==> src/rtl/mpp_prog_mem.sv <==
// Program memory for the mpp processor: chip-select driven fetches with
// programmable wait states, plus a load port for writing the program image.
module mpp_prog_mem #(
   parameter int                   DATA_W      = 8,
   parameter int                   ADDR_W      = 16,
   parameter int                   DEPTH       = 32,
   parameter int                   WAIT_STATES = 1,
   parameter logic [DATA_W-1:0]    FILL        = '0
) (
   input  logic              clk,
   input  logic              rst_n,
   input  logic              prog_cs_n_i,
   input  logic [ADDR_W-1:0] prog_addr_i,
   output logic [DATA_W-1:0] instruction_o,
   output logic              instr_valid_o,
   output logic              busy_o,
   input  logic              ld_en_i,
   input  logic [ADDR_W-1:0] ld_addr_i,
   input  logic [DATA_W-1:0] ld_data_i,
   output logic              ld_err_o
);

   localparam int              IdxW     = (DEPTH > 1) ? $clog2(DEPTH) : 1;
   localparam logic [ADDR_W:0] DepthL   = (ADDR_W + 1)'(DEPTH);
   localparam logic [3:0]      WaitL    = 4'(WAIT_STATES);
   localparam bit              ZeroWait = (WAIT_STATES == 0);

   typedef enum logic [1:0] {
      S_IDLE,
      S_WAIT,
      S_DONE
   } state_e;

   state_e              state_q, state_d;
   logic [DATA_W-1:0]   mem_q [DEPTH];
   logic [DATA_W-1:0]   instruction_q, instruction_d;
   logic [ADDR_W-1:0]   addr_q, addr_d;
   logic [3:0]          wcnt_q, wcnt_d;
   logic                ldErr_q, ldErr_d;

   logic                accept;
   logic                ldOk;
   logic                captureEn;
   logic [ADDR_W-1:0]   capAddr;
   logic                capInRange;
   logic                ldInRange;
   logic [DATA_W-1:0]   capData;

   assign accept     = (state_q == S_IDLE) && !prog_cs_n_i;
   assign ldInRange  = ({1'b0, ld_addr_i} < DepthL);
   assign ldOk       = ld_en_i && (state_q == S_IDLE) && prog_cs_n_i && ldInRange;
   // With zero wait states the capture happens on the accept edge, so the
   // address comes straight from the port rather than the latched copy.
   assign capAddr    = (state_q == S_IDLE) ? prog_addr_i : addr_q;
   assign capInRange = ({1'b0, capAddr} < DepthL);
   assign capData    = capInRange ? mem_q[capAddr[IdxW-1:0]] : FILL;
   assign captureEn  = (accept && ZeroWait) ||
                       ((state_q == S_WAIT) && !prog_cs_n_i && (wcnt_q == 4'd1));

   always_ff @(posedge clk or negedge rst_n) begin
      if (!rst_n) begin
         state_q <= S_IDLE;
      end else begin
         state_q <= state_d;
      end
   end

   always_comb begin
      state_d = state_q;
      case (state_q)
         S_IDLE: if (!prog_cs_n_i) state_d = ZeroWait ? S_DONE : S_WAIT;
         S_WAIT: begin
            if (prog_cs_n_i)           state_d = S_IDLE;
            else if (wcnt_q == 4'd1)   state_d = S_DONE;
         end
         S_DONE: if (prog_cs_n_i) state_d = S_IDLE;
         default:                      state_d = S_IDLE;
      endcase
   end

   always_comb begin
      instr_valid_o = (state_q == S_DONE);
      busy_o        = (state_q == S_WAIT) || (state_q == S_DONE);
   end

   always_comb begin
      instruction_d = captureEn ? capData : instruction_q;
      addr_d        = accept ? prog_addr_i : addr_q;
      wcnt_d        = wcnt_q;
      if (accept)                  wcnt_d = WaitL;
      else if (state_q == S_WAIT)  wcnt_d = wcnt_q - 4'd1;
      ldErr_d       = ld_en_i && !ldOk;
   end

   always_ff @(posedge clk or negedge rst_n) begin
      if (!rst_n) begin
         instruction_q <= '0;
         addr_q        <= '0;
         wcnt_q        <= '0;
         ldErr_q       <= 1'b0;
      end else begin
         instruction_q <= instruction_d;
         addr_q        <= addr_d;
         wcnt_q        <= wcnt_d;
         ldErr_q       <= ldErr_d;
      end
   end

   // The array has no reset so a boot image survives a mid-fetch reset.
   always_ff @(posedge clk) begin
      if (ldOk) begin
         mem_q[ld_addr_i[IdxW-1:0]] <= ld_data_i;
      end
   end

   assign instruction_o = instruction_q;
   assign ld_err_o      = ldErr_q;

endmodule
==> config.mk <==
export PLATFORM = asap7
export DESIGN_NAME = mpp_prog_mem
export DESIGN_NICKNAME = d
export VERILOG_FILES = /design/src/rtl/mpp_prog_mem.sv
export SDC_FILE = /design/constraint.sdc
export NUM_CORES = 1
export LEC_CHECK = 0
export ABC_AREA = 1
export BUFFER_PORTS_ARGS = -buffer_cell BUFx2_ASAP7_75t_R
export CORE_ASPECT_RATIO = 0.6
export CORE_MARGIN = 1.2
export CORE_UTILIZATION = 43
export CORNER = TC
export DETAILED_ROUTE_END_ITERATION = 10
export GPL_TIMING_DRIVEN = 0
export PLACE_DENSITY_LB_ADDON = 0.3
export SLEW_MARGIN = 30
export SYNTH_ARGS = -nofsm -noshare
export SYNTH_HDL_FRONTEND = slang
export SYNTH_SLANG_ARGS = --single-unit
==> constraint.sdc <==
# times in ps, capacitances in fF
create_clock -name clk -period 320 [get_ports clk]
set_input_delay 16 -clock clk [delete_from_list [all_inputs] [get_ports clk]]
set_output_delay 16 -clock clk [all_outputs]
set_load 5 [all_outputs]
# ---- Word-level counts from Yosys, hierarchy flattened
# Memories as Yosys holds them, arrays and structs flattened.
# Cells that the tools add are included.
dict set report totals {
  input_bits 44
  output_inout_bits 11
  reg_bits 31
  elab_cells 39
  ramBits 256
  n_memories 1
}
dict set report classes {
  order_cmp 2
  eq_ne 6
  muxes 11
  n_reduce_logical 13
  n_addsub 1
}
# memory depth width read_ports rd_ports_with_merged_regs write_ports line_no
set mem_list {}
lappend mem_list {mem_q 32 8 1 0 1 35} ;# logic [DATA_W-1:0] mem_q [DEPTH];
# operator n
set ops {}
lappend ops {{$lt 16x6->1 const B} 2}
lappend ops {{$mux 16} 1}
lappend ops {{$mux 2} 4}
lappend ops {{$mux 4} 2}
lappend ops {{$mux 8} 1}
lappend ops {{$logic_and 1x1->1} 7}
lappend ops {{$pmux 2 s3} 1}
lappend ops {{$eq 4x1->1 const B} 1}
lappend ops {{$ne 2x2->1 const B} 2}
lappend ops {{$sub 4x1->4 const B} 1}
lappend ops {{$ne 3x2->1 const B} 1}
lappend ops {{$reduce_and 3->1} 1}
lappend ops {{$eq 2x1->1 const B} 1}
lappend ops {{$eq 2x2->1 const B} 1}
lappend ops {{$logic_not 1->1} 2}
lappend ops {{$logic_not 2->1} 1}
lappend ops {{$mux 1} 2}
lappend ops {{$reduce_bool 2->1} 1}
lappend ops {{$logic_or 1x1->1} 1}

# ---- Longest topological paths before layout
# Gate-level depths: netlist (run 1).
dict set report logic_depth {
  depth_word 6
  mapped_depth 12
  mapped_depth_nobuf 9
}

# ---- Worst setup path before layout (run 1)
# No wires, ideal clock.
dict set report synth_timing {
  path_kind {register to register}
  from {register state_q[1]}
  to {memory mem_q[0][0]}
  setup_slack_ps -20.5
  required_ps 298.7
  arrival_ps 319.2
  n_path_buf 2
  stages_incl_launch_ff 11
  period_less_slack_ps 340.5
  setup_time_ps 21.3
  cell_sequence {DFFASRHQNx1 > BUFx6f > NAND2x2 > INVx4 > AND3x1 > NAND2x1 > NOR3x2 > NAND2x2 > BUFx3 > OAI21x1 > OAI21x1}
}
dict set report synth_between {
  elab_chain_len 6
}
# element line_no
set synth_lines {}
lappend synth_lines {{start: declaration} 34} ;# state_e state_q, state_d;
lappend synth_lines {{start signal: assignment} 64} ;# state_q <= state_d;
lappend synth_lines {{$logic_not 2->1} 51} ;# assign ldOk = ld_en_i && (state_q == S_IDLE) && prog_cs_n_i && ldInRange;
lappend synth_lines {{$logic_and 1x1->1 (3 in a row)} 51}
lappend synth_lines {{$mux 1} 111} ;# if (ldOk) begin
lappend synth_lines {{$mux 1 (implied by the code)} 112} ;# mem_q[ld_addr_i[IdxW-1:0]] <= ld_data_i;
lappend synth_lines {{end: declaration} 35}
# Every way passes these cells.

# ---- Worst setup path in the final report (run 1)
dict set report layout_timing {
  from {register state_q[0]}
  to {register instruction_q[1], in the netlist instruction_o[1]}
}
dict set report layout_between {
  elab_chain_len 4
}
# element line_no
set layout_lines {}
lappend layout_lines {{$logic_not 2->1} 54} ;# assign capAddr = (state_q == S_IDLE) ? prog_addr_i : addr_q;
lappend layout_lines {{$mux 16} 54}
lappend layout_lines {{$lt 16x6->1 or $mem_v2 32x8 (tied branches)} n/a}
lappend layout_lines {{$mux 8} 56} ;# assign capData = capInRange ? mem_q[capAddr[IdxW-1:0]] : FILL;
lappend layout_lines {{end signal: assignment} 102} ;# instruction_q <= instruction_d;
lappend layout_lines {{end: declaration} 36} ;# logic [DATA_W-1:0] instruction_q, instruction_d;
# Several ways; a longest one is shown, not always the timed one.
# A chain may end at the register's enable or synchronous reset.

==> results of run 1 <==
cell usage after synthesis, types with 5 or more instances:
master,instances
AOI211x1,30
BUFx6f,34
NOR3x1,16
NOR2x1,68
DFFHQNx1,256
AO21x1,78
OAI21x1,635
AND3x1,12
AOI21x1,152
INVx1,304
BUFx2,104
DFFASRHQNx1,31
OR3x1,36
NAND2x1,102
OR4x1,5
BUFx3,30
NAND2x2,9
worst max-delay path, cell delays in order (launching register included):
cell and delay (ps):
DFFASRHQNx1 59, BUFx6f 24, NAND2x2 20, NOR2x1 18, AOI21x1 17, BUFx6f 30
BUFx12f 23, BUFx6f 22, AOI21x1 20, NOR3x1 17, OAI21x1 24, NOR2x1 28
OAI21x1 19
report_power, final:
part,internal (mW),switching (mW),leakage (nW)
clock network,0.373,0.384,9.04
logic,0.543,1.13,197
registers,1.10,0.0345,61.0
total,2.02,1.55,267
cell families (layout without fill, tap and decap cells):
group	after synthesis	in the layout	share of synthesized area (%)
DFF	287	287	35.33
and+or+nand+nor	259	261	10.20
other	1	31	0.01788
buffers and inverters	479	695	11.89
AOI/OAI and AO/OA	897	897	42.56
sequential cells by signal, indices dropped and copies added (netlist names):
name,count
instruction_o,8
wcnt_q,4
mem_q,256
addr_q,16
ld_err_o,1
state_q,2
through the flow:
step | TNS, ps | hold WS [ps] | area (µm²)
3_3_place_gp | -14864 | 40.91 | 255.9
4_1_cts | -4736 | 0.04104 | 274.0
3_5_place_dp | -16018 | 41.48 | 255.9
5_1_grt | -8512 | 0.9946 | 277.0
6_report | -6219 | 0.6697 | 277.0
2_1_floorplan | -3692 | -5.163 | 247.2
metal layers:
layer / part of all wire [%] / GRT usage [%] / vias to the layer above
M7: 0 / 0 / -
M6: 0.055 / 0 / 0
M5: 2.0 / 1.744 / 6
M4: 17 / 6.477 / 135
M3: 41 / 20.77 / 1524
M2: 40 / 31.73 / 10659
M1: - / - / 6759
cell type report:
class                   count  area, µm²
fillers                  2734      278.8
tie cells                  31      1.356
repair buffers            190      15.19
inverters                 307      13.68
clock inverters             4     0.3208
well taps                 168      4.899
plain buffers             171      19.49
clock buffers              23      5.672
flip-flops and latches    287      86.40
multi-input cells        1158      130.0
worst min path at each step:
stage / startpoint / end / slack (ps)
3_5_place_dp: prog_addr_i[6] / addr_q[6] / 41
3_3_place_gp: prog_addr_i[5] / addr_q[5] / 41
2_1_floorplan: rst_n / addr_q[0] / -5
5_1_grt: prog_addr_i[15] / addr_q[15] / 1
6_report: ld_data_i[5] / mem_q[16][5] / 0.7
4_1_cts: ld_data_i[5] / mem_q[16][5] / 0.04
timing repair:
item                                    CTS  global route
pin swaps                                26            13
endpoints found under the setup margin  264           270
endpoints found under the hold margin    82             0
setup buffers                            30            13
cloned                                    2             5
hold buffers                             90             0
gates resized for setup                  95            33
==> run summary, run 1 <==
top-area cell type share of the netlist area: 30.52%
vias in the first global route: 16231
fin worst setup slack: -32.25 ps
largest cells by area after synthesis: DFFHQNx1 31%, OAI21x1 30%, AOI21x1 7.2%, INVx1 5.4%, DFFASRHQNx1 4.8%
Routed Antenna Nets: 0
Synth cell types: 30
Chip Height: 20.87 µm
power per cell area: 12890 nW/µm²
Avg Inst Size Synth: 0.1272 µm²
Routed WL per cell: 3.105 µm
setup slack at placement: -71.24 ps
worst flop-to-flop path startpoint: state_q[0]
post-synthesis sequential area ratio: 35.33%
Initial DRC Count: 246
largest net degree at the start of global routing: 32
CTS Buffer Depth: 3
chip width: 33.19 µm
Post-synth top flop: DFFHQNx1
first drt pass iteration count: 6
M2 wire length: 2891 µm
worst-path maximum fanout: 7
H-tree Lvls: 1
mapped cell area: 244.6 µm²
Syn Inst Count: 1923
Total Wirelength: 7262 µm
total number of vias: 19083
vias per cell: 8.159
DP HPWL: 5387 µm
post-placement cell count: 2173
failing checks: setup timing
first-pass GRT wire length: 10320 µm
WS Path Type: register to register
worst-margin pin slew: 146.8 ps
critical path data required time: 387 ps
Skew-Pair Late Insertion Delay: 89 ps
NumNets Final: 2206
cell taking the most area after synthesis: DFFHQNx1
final core utilization: 49.83%
root buffer cell: BUFx8
clk_skew: 8.686 ps
WP data arrival: 419 ps
I/O pin count: 55
fin crit period: 352.2 ps
period utilization: 110.1%
Post-route DRC: 0
num rows: 67
Placer Congestion: 0.6263
Worst Setup EP: instruction_o[1]
Core Area: 555.8 µm²
CP Launch Type: register
CP startpoint: state_q[0]
max-slew violations: 0
GRT overflow: 0
most common cell after layout, fill and taps aside: OAI21x1
total inserted antenna cells: 0
IO Port Bufs: 52
outcome: finished with violations
Finished Layout Cells: 2339
die area: 692.8 µm²
Hold Path Class: input pin to register
Starting Density: 44.00%
M4 WL post-DR: 1270 µm
CTS clk-pin slew, worst paths: 19 ps
most frequent cells in the layout: 635 x OAI21x1, 301 x INVx1, 256 x DFFHQNx1
reg2reg end: instruction_o[1]
area added between synthesis and finish: 13.25%
Fin. Hold Viols: 0
final setup violation count: 264
max_cap viols: 0
clock sink count: 287
Peak VDD IR: 6566 µV
ratio of cells with drive above 1 in the final layout: 19.16%
async set or reset register ratio after synthesis: 10.80%
unrepaired setup endpoints after global routing: true
synth warn: 1
Routed M3 length: 2953 µm
Max Freq: 2839 MHz
Num CTS Buffers: 16
worst-case reg-to-reg path depth: 12
GRT Overall Usage: 12.35%
Min-Delay Path Depth: 5
Rel. slew slack: 54.13%
kind of end point of the critical path: register
leakage: 267.0 nW
setup slack, reg-to-reg: -32 ps
Final Total Pwr: 3.570 mW
CTS tree: built
#FFs+latches synth: 287
No activity file was read; power rests on OpenSTA's default activity.
==> inputs of run 2 (changes only) <==
- BUFFER_PORTS_ARGS: -buffer_cell BUFx2_ASAP7_75t_R -> -buffer_cell BUFx3_ASAP7_75t_R
- REMOVE_ABC_BUFFERS: unset -> 1
==> run 2 against run 1 <==
The run still ends with setup timing unresolved. Clock power increased by 15%. Non-clock buffer count increased by 42. Routed wire length decreased by 11%. Flip-flop and latch count unchanged. Hold slack got worse by 0.25 ps. Via count decreased by 1.2%. Clock-buffer cell count increased by 3.
==> run summary, run 2 (synthesized netlist as in run 1, its figures left out) <==
H-tree Lvls: 1 (unchanged)
Chip Height: 20.87 µm (unchanged)
worst-margin pin slew: 188.5 ps (+41.68 ps)
Fin. Hold Viols: 0 (unchanged)
post-placement cell count: 2134 (-1.8%)
Crit path max-delay family: buffers and inverters
WS Path Type: register to register
DP HPWL: 4342 µm (-19%)
Routed Antenna Nets: 0 (unchanged)
Min-Delay Path Depth: 3 (-2)
setup slack at placement: -304.1 ps (-232.8 ps)
Finished Layout Cells: 2389 (+2.1%)
CTS Buffer Depth: 3 (unchanged)
IO Port Bufs: 54 (+3.8%)
Initial DRC Count: 211 (-14%)
GRT Overall Usage: 11.01% (-1.3 points)
Hold Startpoint: ld_addr_i[1]
slowest cell delay on critical path: 76 ps (+16 ps)
dpl cell area: 261.7 µm² (+2.3%)
Starting Density: 44.00% (unchanged)
kind of end point of the critical path: register
failing checks: setup timing
M2 wire length: 2601 µm (-10%)
Buf+Inv Stages, Crit Path: 9 (+5)
final setup violation count: 264 (unchanged)
clock sink count: 287 (unchanged)
outcome: finished with violations
unrepaired setup endpoints after global routing: true
Levels on crit path: 17 (+5)
chip width: 33.19 µm (unchanged)
WP data arrival: 473 ps (+54 ps)
period utilization: 127.0% (+17 points)
Peak VDD IR: 6430 µV (-2.1%)
vias in the first global route: 16013 (-1.3%)
die area: 692.8 µm² (unchanged)
Crit-path slowest cell: DFFASRHQNx1
final core utilization: 53.39% (+3.6 points)
Filler Cell Count: 2555 (-6.5%)
Skew-Pair Late Insertion Delay: 90 ps (about the same)
M4 WL post-DR: 872 µm (-31%)
Endpoint, Worst Hold: mem_q[12][2]
root buffer cell: BUFx8
area added between synthesis and finish: 21.32%
total inserted antenna cells: 0 (unchanged)
most frequent cells in the layout: 635 x OAI21x1, 292 x INVx1, 256 x DFFHQNx1
most frequent cell on the critical path: BUFx12f
CP Launch Type: register
max_cap viols: 0 (unchanged)
worst flop-to-flop path startpoint: state_q[1]
leakage: 303.9 nW (+14%)
power per cell area: 13410 nW/µm² (+4.1%)
worst-case reg-to-reg path depth: 17 (+5)
reg2reg end: instruction_o[4]
clk_skew: 9.399 ps (+0.7130 ps)
register area: 86.40 µm² (unchanged)
max-slew violations: 0 (unchanged)
critical path data required time: 387 ps (about the same)
Routed M3 length: 2873 µm (-2.7%)
largest net degree at the start of global routing: 32 (unchanged)
fin worst setup slack: -86.33 ps (-54.08 ps)
first drt pass iteration count: 4 (-2)
fin crit period: 406.3 ps (+54.08 ps)
first-pass GRT wire length: 9523 µm (-7.7%)
Num CTS Buffers: 16 (unchanged)
ratio of cells with drive above 1 in the final layout: 23.10% (+3.9 points)
Hold Path Class: input pin to register
Placer Congestion: 0.5765 (-8.0%)
most common cell after layout, fill and taps aside: OAI21x1
vias per cell: 7.889 (-3.3%)
crit-path cells: BUFx3, AOI21x1, INVx6, NAND2x2, BUFx6f, BUFx12f, BUFx12f, BUFx12f, BUFx12f, BUFx12f, BUFx12f, NOR2x2, AOI211x1, OAI21x1, AOI21x1, NOR2x1, OAI21x1
NumNets Final: 2255 (+2.2%)
Final Total Pwr: 3.980 mW (+11%)
Post-route DRC: 0 (unchanged)
GRT overflow: 0 (unchanged)
total number of vias: 18847 (-1.2%)
Core Area: 555.8 µm² (unchanged)
Multi-input gate area: 131.6 µm² (+1.2%)
Total Wirelength: 6457 µm (-11%)
I/O pin count: 55 (unchanged)
max reg flops: 256 (unchanged)
Rel. slew slack: 41.10% (-13 points)
setup slack, reg-to-reg: -86 ps (-54 ps)
Routed WL per cell: 2.703 µm (-13%)
CTS clk-pin slew, worst paths: 23 ps (+4 ps)
num rows: 67 (unchanged)
design area: 296.7 µm² (+7.1%)
Max Freq: 2461 MHz (-13%)
worst-path maximum fanout: 5 (-2)
CTS tree: built
## run 2: worst register-to-register path: stages (launching register included)
cell and delay [ps]:
DFFASRHQNx1 76, BUFx3 30, AOI21x1 26, INVx6 14, NAND2x2 17, BUFx6f 21, BUFx12f 18, BUFx12f 16
BUFx12f 16, BUFx12f 15, BUFx12f 17, BUFx12f 19, NOR2x2 10, AOI211x1 18, OAI21x1 14, AOI21x1 26
NOR2x1 20, OAI21x1 14
## run 2: metrics by stage
| step | TNS, ps | hold slack, ps |
|---|---|---|
| after floorplan | -42260 | -5.163 |
| after global placement | -91636 | 32.36 |
| after detailed placement | -42804 | 33.33 |
| after CTS | -11235 | 0.5110 |
| after global routing | -16464 | 1.424 |
| final | -13516 | 0.4199 |
## run 2: layer usage
metal  global-route usage, %  vias up  share of wire [%]
M2                     28.81    10577                 40
M4                     3.488      106                 14
M3                     20.07     1297                 44
M7                         0        -                  0
M5                     1.307        2                1.7
M6                         0        0                  0
M1                         -     6865                  -
## run 2: layout make-up
class	instances	area share, %
Multi-Input combinational cell	1164	44.34
Inverter	307	4.697
Tie cell	31	0.4570
Timing Repair Buffer	403	17.20
Tap cell	168	1.651
Clock buffer	26	2.457
Timing Repair inverter	1	0.02948
Clock inverter	2	0.04914
Sequential cell	287	29.12
## run 2: power breakdown
group          internal [mW]  leakage (nW)  switching (mW)
Combinational          0.866           231            1.10
Clock                  0.485          11.5           0.389
Sequential              1.10          61.0          0.0341
## run 2: how the worst max path moves through the flow
stage | startpoint | slack [ps] | endpoint
floorplan | state_q[1] | -719 | instruction_o[0]
global placement | state_q[1] | -1031 | instruction_o[0]
detailed placement | state_q[0] | -304 | instruction_o[4]
CTS | state_q[1] | -82 | instruction_o[4]
global route | state_q[1] | -99 | instruction_o[4]
finish | state_q[1] | -86 | instruction_o[4]
## run 2: timing repair
action / 4_1_cts / 5_1_grt
hold endpoints to repair: 179 / 0
pin swaps: 88 / 46
gates resized for setup: 116 / 23
setup buffers: 106 / 19
cloned: 11 / 1
setup endpoints to repair: 271 / 274
hold buffers: 94 / 0
